## config.mk

```make
export PLATFORM = asap7
export DESIGN_NAME = pusher_queue
export DESIGN_NICKNAME = d
export VERILOG_FILES = /design/src/rtl/pusher_pkg.sv /design/src/rtl/pusher_ptr.sv /design/src/rtl/pusher_queue.sv
export SDC_FILE = /design/constraint.sdc
export NUM_CORES = 1
export LEC_CHECK = 0
export BUFFER_PORTS_ARGS = -buffer_cell BUFx2_ASAP7_75t_R
export CAP_MARGIN = 20
export CORE_ASPECT_RATIO = 1.75
export CORE_MARGIN = 1.5
export CORE_UTILIZATION = 35
export CORNER = WC
export CTS_CLUSTER_DIAMETER = 40
export DETAILED_ROUTE_END_ITERATION = 16
export PLACE_DENSITY = 0.58
export RECOVER_POWER = 50
export SETUP_SLACK_MARGIN = 5.0
export SYNTH_ARGS = -nofsm -noshare
export SYNTH_HDL_FRONTEND = slang
export SYNTH_SLANG_ARGS = --single-unit
```

## constraint.sdc

```tcl
# times in ps, capacitances in fF
create_clock -name clock -period 710 [get_ports clock]
set_input_delay 35.5 -clock clock [delete_from_list [all_inputs] [get_ports clock]]
set_output_delay 35.5 -clock clock [all_outputs]
set_load 1 [all_outputs]
```

## src/rtl/pusher_pkg.sv

```systemverilog
// Shared definitions for the pusher queue: the width helper, the full-queue policy
// codes and the per-cycle transfer decode record.
package pusher_pkg;

    localparam int MODE_BACKPRESSURE = 0;
    localparam int MODE_DROP_OLDEST  = 1;

    // Smallest n with 2**n >= value, usable in parameter and port expressions.
    function automatic int clog2(input int value);
        int result;
        result = 0;
        for (int i = 0; i < 31; i++) begin
            if ((1 << i) < value) begin
                result = i + 1;
            end
        end
        return result;
    endfunction

    typedef struct packed {
        logic push;
        logic pop;
        logic drop;
    } xfer_t;

endpackage

```

## src/rtl/pusher_ptr.sv

```systemverilog
// Queue pointer that counts modulo DEPTH, with an increment enable and a
// synchronous clear.
module pusher_ptr
    import pusher_pkg::*;
#(
    parameter int DEPTH = 4,
    parameter int AW    = clog2(DEPTH)
) (
    input  logic          clk_i,
    input  logic          rst_ni,
    input  logic          clear_i,
    input  logic          incr_i,
    output logic [AW-1:0] ptr_o
);

    logic [AW-1:0] ptr_q;
    logic [AW-1:0] ptr_d;

    always_comb begin
        // NOTE: ptr_d gets a default before any condition so every path assigns it and no latch is inferred.
        ptr_d = ptr_q;
        if (clear_i) begin
            ptr_d = '0;
        end else if (incr_i) begin
            ptr_d = (ptr_q == AW'(DEPTH - 1)) ? '0 : ptr_q + 1'b1;
        end
    end

    // NOTE: state registers use non-blocking assignments so every flop samples pre-edge values.
    always_ff @(posedge clk_i or negedge rst_ni) begin
        if (!rst_ni) begin
            ptr_q <= '0;
        end else begin
            ptr_q <= ptr_d;
        end
    end

    assign ptr_o = ptr_q;

endmodule

```

## src/rtl/pusher_queue.sv

```systemverilog
// Registered FIFO with a selectable full-queue policy: backpressure, or discard
// the oldest entry and pulse dropped.
module pusher_queue
    import pusher_pkg::*;
#(
    parameter int WIDTH     = 8,
    parameter int DEPTH     = 4,
    parameter int OVERWRITE = MODE_BACKPRESSURE
) (
    input  logic                        clock,
    input  logic                        reset,
    input  logic                        flush,
    input  logic                        in_valid,
    output logic                        in_ready,
    input  logic [WIDTH-1:0]            in_data,
    output logic                        out_valid,
    input  logic                        out_ready,
    output logic [WIDTH-1:0]            out_data,
    output logic [clog2(DEPTH+1)-1:0]   count,
    output logic                        dropped
);

    localparam int AW = clog2(DEPTH);
    localparam int CW = clog2(DEPTH + 1);

    logic [WIDTH-1:0] mem [DEPTH];
    logic [AW-1:0]    rd_ptr;
    logic [AW-1:0]    wr_ptr;
    logic [CW-1:0]    count_q;
    logic [CW-1:0]    count_d;
    logic             dropped_q;
    logic             dropped_d;
    logic             full;
    logic             empty;
    xfer_t            xfer;

    assign full  = (count_q == CW'(DEPTH));
    assign empty = (count_q == '0);

    // in_ready looks only at occupancy and flush, never at out_ready.
    assign in_ready  = (OVERWRITE == MODE_DROP_OLDEST) ? !flush : (!full && !flush);
    assign out_valid = !empty;

    always_comb begin
        xfer.push = in_valid && in_ready;
        xfer.pop  = out_valid && out_ready && !flush;
        xfer.drop = (OVERWRITE == MODE_DROP_OLDEST) && xfer.push && full && !xfer.pop;
    end

    // A drop overwrites the oldest slot, so count holds while both pointers advance.
    always_comb begin
        count_d = count_q;
        if (flush) begin
            count_d = '0;
        end else if (xfer.push && !xfer.pop && !full) begin
            count_d = count_q + 1'b1;
        end else if (xfer.pop && !xfer.push) begin
            count_d = count_q - 1'b1;
        end
    end

    assign dropped_d = xfer.drop;

    always_ff @(posedge clock or negedge reset) begin
        if (!reset) begin
            count_q   <= '0;
            dropped_q <= 1'b0;
        end else begin
            count_q   <= count_d;
            dropped_q <= dropped_d;
        end
    end

    pusher_ptr #(
        .DEPTH (DEPTH)
    ) u_rd_ptr (
        .clk_i   (clock),
        .rst_ni  (reset),
        .clear_i (flush),
        .incr_i  (xfer.pop || xfer.drop),
        .ptr_o   (rd_ptr)
    );

    pusher_ptr #(
        .DEPTH (DEPTH)
    ) u_wr_ptr (
        .clk_i   (clock),
        .rst_ni  (reset),
        .clear_i (flush),
        .incr_i  (xfer.push),
        .ptr_o   (wr_ptr)
    );

    // NOTE: storage has no reset; validity is tracked by count, so clearing the array buys nothing.
    always_ff @(posedge clock) begin
        if (xfer.push) begin
            mem[wr_ptr] <= in_data;
        end
    end

    assign out_data = mem[rd_ptr];
    assign count    = count_q;
    assign dropped  = dropped_q;

endmodule

```

==> summary.md, run 1 <==
| Metric | Value |
|---|---|
| Hold Path Cell Cnt | `3` |
| Final setup TNS | `0 ps` |
| Clk slew on worst S/H paths | `32 ps` |
| CP max-delay cell | `DFFASRHQNx1` |
| WL M3 | `353 µm` |
| Worst hold path class | `in2reg` |
| Fin area | `34.6 µm²` |
| Syn Area/Cell | `0.122 µm²` |
| Die Y | `15.4 µm` |
| Synth Cell Area | `30.7 µm²` |
| Cts bufs inserted | `5` |
| Worst slew margin | `40.4%` |
| Synth Instances | `252` |
| Commonest non-fill, non-tap cell in the layout | `INVx1` |
| Vias | `2,196` |
| RSZ-0062 raised after global routing | `false` |
| FF-to-FF path depth | `7` |
| DR iter-0 viols | `34` |
| P&R area growth vs syn | `12.8%` |
| Ys Warns | `1` |
| Worst-path maximum fanout | `28` |
| Clock latency on the worst-skew pair | `80 ps` |
| WL M4 | `40 µm` |
| Buf/Inv on CP | `0` |
| Final hold violations | `0` |
| Post_cts resized | `0` |
| Final Critical Period | `536 ps` |
| CP cell instances | `NAND2x1, OA211x2, NAND2x1, FAx1, NOR2x1, AO32x1, OR4x1` |
| Setup Skew | `5.00 ps` |
| CTS H-Tree Depth | `2` |
| DR WL/cell | `1.78 µm` |
| Max clock buf depth | `2` |
| Total power | `0.000233 W` |
| Max Cap Viol | `0` |
| Pleak | `373 nW` |
| Dominant synthesized flop cell | `DFFHQNx1` |
| Area after DPL | `33.5 µm²` |
| PwrDens | `6720 nW/µm²` |
| Period utilization | `75.6%` |
| Tot GR Track Use | `5.25%` |
| Final setup violating endpoints | `0` |
| Share of layout cells above drive strength 1 | `31.9%` |
| Core Region | `85.3 µm²` |
| Outcome | `completed` |
| Top delay family on crit path | `simple AND/OR/NAND/NOR gates` |
| Antenna viol nets, final | `0` |
| Commonest non-fill, non-tap cells in the layout | `INVx1 (42), BUFx2 (33), DFFHQNx1 (32)` |
| Most frequent cell on the critical path | `NAND2x1` |
| Final Util | `40.6%` |
| CP Class | `reg2reg` |
| Global-route wire length before repair | `1.03 mm` |
| Final #Nets | `289` |
| Synth unique cells | `29` |
| Port Buffers | `25` |
| Total area of multi-input combinational cells | `14.5 µm²` |
| Critical path data required time | `785 ps` |
| Startpoint class of the critical path | `register` |
| Drt total wl | `650 µm` |
| Initial Util | `36.0%` |
| WP data arrival | `611 ps` |
| Layout fillers | `475` |
| Crit path capture type | `register` |
| Slowest cell delay on critical path | `129 ps` |
| First-pass iteration count of the detailed router | `4` |
| Fmax | `1.86 GHz` |
| Hold Crit Start | `flush` |
| Reg-to-Reg Start | `count[0]$_DFFE_PN0P_` |
| CTS tree | `built` |
| Die area | `155 µm²` |
| I/O Pins | `27` |
| Seq/Total Area, Yosys | `39.0%` |
| Root Buffer | `BUFx4` |
| #FFs+latches synth | `39` |
| Total gr overflow | `0` |
| Standard-cell rows | `45` |
| Worst-margin pin slew | `191 ps` |
| Vias in the first global route | `2,120` |
| Flop-to-flop setup slack | `174 ps` |
| Largest net degree at the start of global routing | `29` |
| M2 Routed Length | `240 µm` |
| Gpl congestion | `0.538` |
| # DRC | `0` |
| Clk sinks | `39` |
| Buffer count from post-CTS setup fixing | `0` |
| Hold Path End | `u_wr_ptr.ptr_o[1]$_DFFE_PN0P_` |
| VDD IR max | `0.00106 V` |
| R2r endpoint | `count[2]$_DFFE_PN0P_` |
| Max-slew violations | `0` |
| Die Wd | `10.1 µm` |
| Synth async-reset ratio | `17.9%` |
| DPL Wire Length | `463 µm` |
| Sequential Area | `12.0 µm²` |
| Via/cell ratio | `6.00` |
| # diodes | `0` |
==> worst max path at each step <==
stage / from / end / slack [ps] / cells after the start
2_1_floorplan: count[0]$_DFFE_PN0P_ / count[1]$_DFFE_PN0P_ / 229 / 9
3_3_place_gp: count[0]$_DFFE_PN0P_ / count[2]$_DFFE_PN0P_ / 191 / 7
3_5_place_dp: count[0]$_DFFE_PN0P_ / count[2]$_DFFE_PN0P_ / 178 / 7
4_1_cts: count[0]$_DFFE_PN0P_ / count[2]$_DFFE_PN0P_ / 174 / 7
5_1_grt: count[0]$_DFFE_PN0P_ / count[2]$_DFFE_PN0P_ / 156 / 7
6_report: count[0]$_DFFE_PN0P_ / count[2]$_DFFE_PN0P_ / 174 / 7
==> cell type report <==
class	count	area share, %
Tie cell	8	1.01
Inverter	44	5.81
Clock buffer	8	2.48
Timing Repair Buffer	32	6.78
Multi-Input combinational cell	145	41.8
Tap cell	90	7.58
Sequential cell	39	34.6
==> sequential cells by signal, summed over array words and instances (netlist names) <==
register and cells:
count 3, mem 32, u_rd_ptr.ptr_o 2, u_wr_ptr.ptr_o 2
==> metrics by stage <==
stage	hold slack, ps	setup slack [ps]	cells
after floorplan	7.25	229	258
after global placement	37.4	191	354
after detailed placement	37.6	178	354
after CTS	8.61	174	366
after global routing	8.10	156	366
final	10.0	174	366
==> synth_stat cells, types with 2 or more instances <==
cell	count	area [µm²]
AND4x1	25	2.55
DFFASRHQNx1	7	2.65
DFFHQNx1	32	9.33
XNOR2x2	2	0.321
AND3x2	2	0.204
OA21x2	9	0.919
OR3x1	3	0.262
AO21x2	17	1.74
AO32x1	3	0.350
BUFx2	16	1.17
INVx1	42	1.84
AND2x2	5	0.437
NAND2x1	12	1.05
INVx4	2	0.175
NOR2x1	12	1.05
OR4x1	11	1.12
OA211x2	9	1.05
BUFx6f	5	0.729
AO21x1	27	2.36
AND5x1	2	0.233
==> cell families after synthesis <==
family / after synthesis / synth area share [%]
and+or+nand+nor: 75 / 23.4
DFF: 39 / 39.0
adders and majority gates: 1 / 0.664
xor gates and xnor gates: 2 / 1.04
AOI/OAI and AO/OA: 67 / 22.0
buffers and inverters: 66 / 13.6
other: 2 / 0.285
==> layer usage <==
layer / part of all wire (%) / vias to the layer above / track usage [%]
M1: - / 892 / -
M2: 37 / 1186 / 10.3
M3: 54 / 103 / 11.7
M4: 6.2 / 15 / 1.53
M5: 2.5 / 0 / 1.73
M6: 0 / 0 / 0
M7: 0 / - / 0
==> what timing repair did <==
| item | in CTS | in global routing |
|---|---|---|
| endpoints found under the setup margin | 0 | 0 |
| hold buffers | 4 | 0 |
| endpoints found under the hold margin | 9 | 0 |
==> report_power, final <==
group	internal (W)	total, W	switching, W
registers	0.0000887	0.000104	0.0000152
clock network	0.0000167	0.0000331	0.0000164
logic	0.0000517	0.0000958	0.0000438
total	0.000157	0.000233	0.0000754
==> worst reg2reg max path: stages, from the launching register on <==
cell and delay, ps:
DFFASRHQNx1 129, NAND2x1 49, OA211x2 109, NAND2x1 38, FAx1 67, NOR2x1 33, AO32x1 53, OR4x1 56
No activity file was read; power rests on OpenSTA's default activity.
==> run 2: changes to the inputs <==
- clock period: 710 -> 560 ps (I/O delays scaled with it)
==> run 2 against run 1 <==
Effect of this change:
- sequential cell count unchanged
- via count decreased by 2.0%
- power increased by 25%
- die area unchanged
- sequential power increased by 23%
- register-to-register slack got worse by 83 ps
- clock-buffer cell count decreased by 2
- clock power increased by 9.7%
- cell count increased by 1.1%
- largest power group unchanged
- highest routed layer unchanged
==> summary.md, run 2 (synthesis gave the netlist of run 1 again) <==
| Metric | Value |
|---|---|
| Antenna viol nets, final | `0 (unchanged)` |
| Pleak | `373 nW (about the same)` |
| Fmax | `2.13 GHz (+14%)` |
| Worst-margin pin slew | `153 ps (-37.7 ps)` |
| Max reg flops | `32 (unchanged)` |
| Die area | `155 µm² (unchanged)` |
| Final Critical Period | `469 ps (-67.2 ps)` |
| DR iter-0 viols | `8 (-76%)` |
| CP Class | `reg2reg` |
| Outcome | `completed` |
| Area after DPL | `33.8 µm² (+0.83%)` |
| Slowest cell delay on critical path | `125 ps (-4 ps)` |
| CTS tree | `built` |
| Largest net degree at the start of global routing | `28 (-3.4%)` |
| Vias in the first global route | `2,140 (+0.94%)` |
| Final setup violating endpoints | `0 (unchanged)` |
| Setup Skew | `4.17 ps (-0.826 ps)` |
| Commonest non-fill, non-tap cells in the layout | `INVx1 (43), BUFx2 (37), DFFHQNx1 (32)` |
| Post-place setup slack | `98.0 ps (-79.5 ps)` |
| Worst slew margin | `52.2% (+12 points)` |
| Clk slew on worst S/H paths | `34 ps (+2 ps)` |
| Die Wd | `10.1 µm (unchanged)` |
| DPL Wire Length | `466 µm (+0.56%)` |
| Placed cells | `358 (+1.1%)` |
| M2 Routed Length | `232 µm (-3.3%)` |
| CTS H-Tree Depth | `2 (unchanged)` |
| Post_cts resized | `0 (unchanged)` |
| Clk sinks | `39 (unchanged)` |
| Via/cell ratio | `5.81 (-3.1%)` |
| Die Y | `15.4 µm (unchanged)` |
| Fin worst setup slack | `90.7 ps (-82.8 ps)` |
| Largest register by flop count | `mem` |
| Final hold violations | `0 (unchanged)` |
| Final Non-Filler Cells | `370 (+1.1%)` |
| WL M3 | `356 µm (+0.85%)` |
| Final Util | `40.8% (+0.17 points)` |
| Worst hold path class | `in2reg` |
| Final #Nets | `294 (+1.7%)` |
| DR WL/cell | `1.74 µm (-2.1%)` |
| Hold_buf cts | `4 (unchanged)` |
| Vias | `2,151 (-2.0%)` |
| Total gr overflow | `0 (unchanged)` |
| Buffer count from post-CTS setup fixing | `0 (unchanged)` |
| # diodes | `0 (unchanged)` |
| Clock latency on the worst-skew pair | `80 ps (about the same)` |
| Worst-path maximum fanout | `8 (-71%)` |
| Global-route wire length before repair | `1.05 mm (+1.8%)` |
| P&R area growth vs syn | `13.2%` |
| Startpoint class of the critical path | `register` |
| Port Buffers | `25 (unchanged)` |
| CP cell instances | `AND3x1, OR2x2, NAND2x1, FAx1, NOR2x1, AO32x1, OR4x1` |
| Max Cap Viol | `0 (unchanged)` |
| Commonest non-fill, non-tap cell in the layout | `INVx1` |
| First-pass iteration count of the detailed router | `2 (-2)` |
| Standard-cell rows | `45 (unchanged)` |
| Crit path capture type | `register` |
| VDD IR max | `0.00121 V (+14%)` |
| Max-slew violations | `0 (unchanged)` |
| Fin area | `34.8 µm² (+0.42%)` |
| PwrDens | `8350 nW/µm² (+24%)` |
| Max clock buf depth | `2 (unchanged)` |
| Final setup TNS | `0 ps (unchanged)` |
| Period utilization | `83.8% (+8.2 points)` |
| Cts bufs inserted | `5 (unchanged)` |
| WP data arrival | `544 ps (-68 ps)` |
| Share of layout cells above drive strength 1 | `32.5% (+0.62 points)` |
| Critical path data required time | `634 ps (-150 ps)` |
| # DRC | `0 (unchanged)` |
| Core Region | `85.3 µm² (unchanged)` |
| CP max-delay cell | `DFFASRHQNx1` |
| Root Buffer | `BUFx4` |
| RSZ-0062 raised after global routing | `false` |
| I/O Pins | `27 (unchanged)` |
| Gpl congestion | `0.526 (-2.2%)` |
| Tot GR Track Use | `5.31% (+0.064 points)` |
| Drt total wl | `643 µm (-1.1%)` |
| WL M4 | `36 µm (-10%)` |
| Initial Util | `36.0% (unchanged)` |
[run 2: cell count changes in the layout (fill, tap and decap cells not counted), sizes merged]
cell  previous run  this run
INV             44        45
BUF             40        43
[run 2: cell type report]
| cell class | instances | area (µm²) |
|---|---|---|
| sequential | 39 | 12.0 |
| clock buffer | 6 | 0.627 |
| tap | 90 | 2.62 |
| fill | 475 | 50.5 |
| clock inverter | 1 | 0.0729 |
| multi-input combinational | 145 | 14.5 |
| timing repair buffer | 37 | 2.70 |
| tie | 8 | 0.350 |
| inverter | 44 | 1.97 |
[run 2: worst paths after layout]
kind	startpoint	to	slack, ps	cells past startpoint
setup / recovery	count[0]$_DFFE_PN0P_	count[2]$_DFFE_PN0P_	91	7
hold / removal	in_data[7]	mem[2][7]$_DFFE_PP_	5	3
setup reg to reg	count[0]$_DFFE_PN0P_	count[2]$_DFFE_PN0P_	91	7
hold reg to reg	mem[3][6]$_DFFE_PP_	mem[3][6]$_DFFE_PP_	101	2
max in group asynchronous	reset	count[1]$_DFFE_PN0P_	528	4
min in group asynchronous	reset	count[2]$_DFFE_PN0P_	9	4
[run 2: critical path: cells and delay by family, from the launching register on]
kind | cells | cell delay, ps
flip-flops | 1 | 125
adder cells (fa/ha/maj) | 1 | 59
AND/OR/NAND/NOR | 5 | 228
AO/OA/AOI/OAI | 1 | 50
[run 2: per-stage QoR]
step | power [W] | hold WS [ps]
after floorplan | 0.000236 | -0.248
after global placement | 0.000257 | 31.5
after detailed placement | 0.000258 | 30.8
after CTS | 0.000294 | 0.645
after global routing | 0.000303 | 2.61
final | 0.000290 | 5.30
[run 2: power breakdown]
group          switching [W]  leakage [nW]  total [W]  internal (W)
Clock              0.0000205          11.2  0.0000363     0.0000158
Combinational      0.0000594           256   0.000126     0.0000664
Sequential         0.0000154           106   0.000128      0.000113
Total              0.0000953           373   0.000290      0.000195
[run 2: per-layer routing]
layer | global-route usage, % | vias up | part of all wire (%)
M5 | 1.86 | 0 | 2.8
M7 | 0 | - | 0
M6 | 0 | 0 | 0
M4 | 1.80 | 16 | 5.6
M2 | 10.4 | 1173 | 36
M1 | - | 900 | -
M3 | 11.5 | 62 | 55
==> run 3: changes to the inputs <==
- PLACE_DENSITY: 0.58 -> 0.6
- clock period: 560 -> 380 ps (I/O delays scaled with it)
==> run 3 against run 2 <==
Effect of this change:
- the run now ends with setup timing unresolved
- highest routed layer unchanged
- largest cell class unchanged
- non-clock buffer count grew 30
- clock skew increased by 0.33 ps
- wire length grew 3.6%
==> summary.md, run 3 (synthesis gave the netlist of run 1 again) <==
| Metric | Value |
|---|---|
| Critical path data required time | `456 ps (-179 ps)` |
| Max clock buf depth | `2 (unchanged)` |
| CTS H-Tree Depth | `2 (unchanged)` |
| Clock latency on the worst-skew pair | `81 ps (about the same)` |
| Root Buffer | `BUFx4` |
| First-pass iteration count of the detailed router | `3 (+1)` |
| Core Region | `85.3 µm² (unchanged)` |
| Final Non-Filler Cells | `401 (+8.4%)` |
| Via/cell ratio | `5.81 (about the same)` |
| Vias in the first global route | `2,334 (+9.1%)` |
| Violated checks | `setup timing` |
| Largest register by flop count | `mem` |
| Max reg flops | `32 (unchanged)` |
| Placed cells | `370 (+3.4%)` |
| I/O Pins | `27 (unchanged)` |
| Commonest non-fill, non-tap cell in the layout | `BUFx2` |
| VDD IR max | `0.00208 V (+73%)` |
| Final Util | `44.5% (+3.7 points)` |
| Final #Nets | `324 (+10%)` |
| Commonest non-fill, non-tap cells in the layout | `BUFx2 (54), INVx1 (41), DFFHQNx1 (32)` |
| Part of the power in the clock network | `13.8% (+1.3 points)` |
| Max Cap Viol | `0 (unchanged)` |
| Switching Share | `32.2% (-0.63 points)` |
| Standard-cell rows | `45 (unchanged)` |
| Sequential share of power | `40.3% (-3.8 points)` |
| Final setup violating endpoints | `27 (+27)` |
| Tot GR Track Use | `5.44% (+0.13 points)` |
| Cts bufs inserted | `5 (unchanged)` |
| Clk slew on worst S/H paths | `34 ps (about the same)` |
| M4 GRT Util | `1.56% (-0.24 points)` |
| Fmax | `2.41 GHz (+13%)` |
| Worst hold slack | `6.96 ps (+1.67 ps)` |
| CTS tree | `built` |
| Max-slew violations | `0 (unchanged)` |
| M2 usage | `10.2% (-0.23 points)` |
| M2 Routed Length | `238 µm (+2.6%)` |
| DR iter-0 viols | `32 (+24)` |
| Largest net degree at the start of global routing | `33 (+18%)` |
| Gpl congestion | `0.538 (+2.2%)` |
| WL M4 | `41 µm (+14%)` |
| Final hold violations | `0 (unchanged)` |
| Vias | `2,329 (+8.3%)` |
| Fin worst setup slack | `-35.4 ps (-126 ps)` |
| Global-route wire length before repair | `1.08 mm (+2.3%)` |
| Startpoint class of the critical path | `register` |
| Worst hold path class | `in2reg` |
| Die Y | `15.4 µm (unchanged)` |
| Initial Util | `36.0% (unchanged)` |
| PwrDens | `12,300 nW/µm² (+48%)` |
| Die area | `155 µm² (unchanged)` |
| WL M3 | `366 µm (+2.8%)` |
| Clk sinks | `39 (unchanged)` |
| Drt total wl | `666 µm (+3.6%)` |
| Worst slew margin | `58.2% (+6.0 points)` |
| Share of layout cells above drive strength 1 | `41.2% (+8.7 points)` |
| M3 usage | `12.4% (+0.86 points)` |
| Antenna viol nets, final | `0 (unchanged)` |
| GRT Max-Usage Layer | `M3` |
| Final Critical Period | `415 ps (-53.9 ps)` |
| Total gr overflow | `0 (unchanged)` |
| Period utilization | `109% (+26 points)` |
| # diodes | `0 (unchanged)` |
| Worst-margin pin slew | `134 ps (-19.1 ps)` |
| Setup Skew | `4.50 ps (+0.334 ps)` |
| Crit path capture type | `register` |
| P&R area growth vs syn | `23.5%` |
| DPL Wire Length | `471 µm (+1.2%)` |
| # DRC | `0 (unchanged)` |
| DR WL/cell | `1.66 µm (-4.4%)` |
| Final setup TNS | `-360 ps (-360 ps)` |
| RSZ-0062 raised after global routing | `true` |
| Switching Power | `0.000151 W (+58%)` |
| Pleak | `436 nW (+17%)` |
| Combinational share of power | `45.9% (+2.5 points)` |
| CP Class | `reg2reg` |
| Outcome | `finished, violations left` |
| Worst-path maximum fanout | `4 (-4)` |
| Port Buffers | `25 (unchanged)` |
| Die Wd | `10.1 µm (unchanged)` |
| WP data arrival | `491 ps (-52 ps)` |
| Int Power | `0.000317 W (+63%)` |
==> run 3: cell types whose count changed in the layout (fill, tap and decap cells not counted), sizes merged <==
cell / before / now
BUF: 43 / 74
==> run 3: layout make-up <==
type	instances	area, µm²
fill	487	47.3
multi-input combinational	145	14.6
sequential	39	12.0
timing repair buffer	67	5.45
tap	90	2.62
inverter	44	2.03
clock buffer	7	0.831
tie	8	0.350
clock inverter	1	0.0729
==> run 3: worst max-delay path: stages, from the launching register on <==
cell and delay [ps]:
DFFASRHQNx1 108, NAND2x1 26, OA211x2 59, NAND2x2 25, FAx1 46, AND2x2 47
AO32x1 44, OR4x1 55
==> run 3: timing repair <==
| action | in CTS | in global routing |
|---|---|---|
| resized for setup | 9 | 11 |
| endpoints found under the hold margin | 36 | 0 |
| setup buffers | 5 | 4 |
| hold buffers | 15 | 0 |
| pin swaps | 10 | 6 |
| setup endpoints to repair | 40 | 28 |
==> run 3: final timing paths <==
check                                startpoint                       endpoint  slack (ps)  cells past startpoint
max in group asynchronous                 reset  u_rd_ptr.ptr_o[0]$_DFFE_PN0P_         336                      5
min in group asynchronous                 reset           count[1]$_DFFE_PN0P_          20                      5
setup reg to reg           count[0]$_DFFE_PN0P_           count[2]$_DFFE_PN0P_         -35                      7
hold / removal                         in_valid           count[0]$_DFFE_PN0P_           7                      4
setup / recovery           count[0]$_DFFE_PN0P_           count[2]$_DFFE_PN0P_         -35                      7
hold reg to reg             mem[3][7]$_DFFE_PP_            mem[3][7]$_DFFE_PP_         102                      2
==> run 3: power by group through the flow <==
stage	Clock (W)	Sequential, W	Combinational, W
floorplan	0	0.000189	0.000159
global placement	0	0.000192	0.000198
detailed placement	0	0.000193	0.000198
CTS	0.0000656	0.000188	0.000210
global route	0.0000691	0.000191	0.000228
finish	0.0000646	0.000188	0.000215
==> run 3: per-stage QoR <==
step,power [W],instance area (µm²),worst slack [ps]
floorplan,0.000348,31.1,-93.4
global placement,0.000390,34.9,-32.2
detailed placement,0.000391,34.9,-42.3
CTS,0.000463,37.5,-37.1
global route,0.000487,38.0,-49.9
finish,0.000468,38.0,-35.4
==> run 3: metal layers <==
layer	up-vias	share of wire [%]
M1	961	-
M2	1243	36
M3	106	55
M4	19	6.2
M5	0	3.0
M6	0	0
M7	-	0
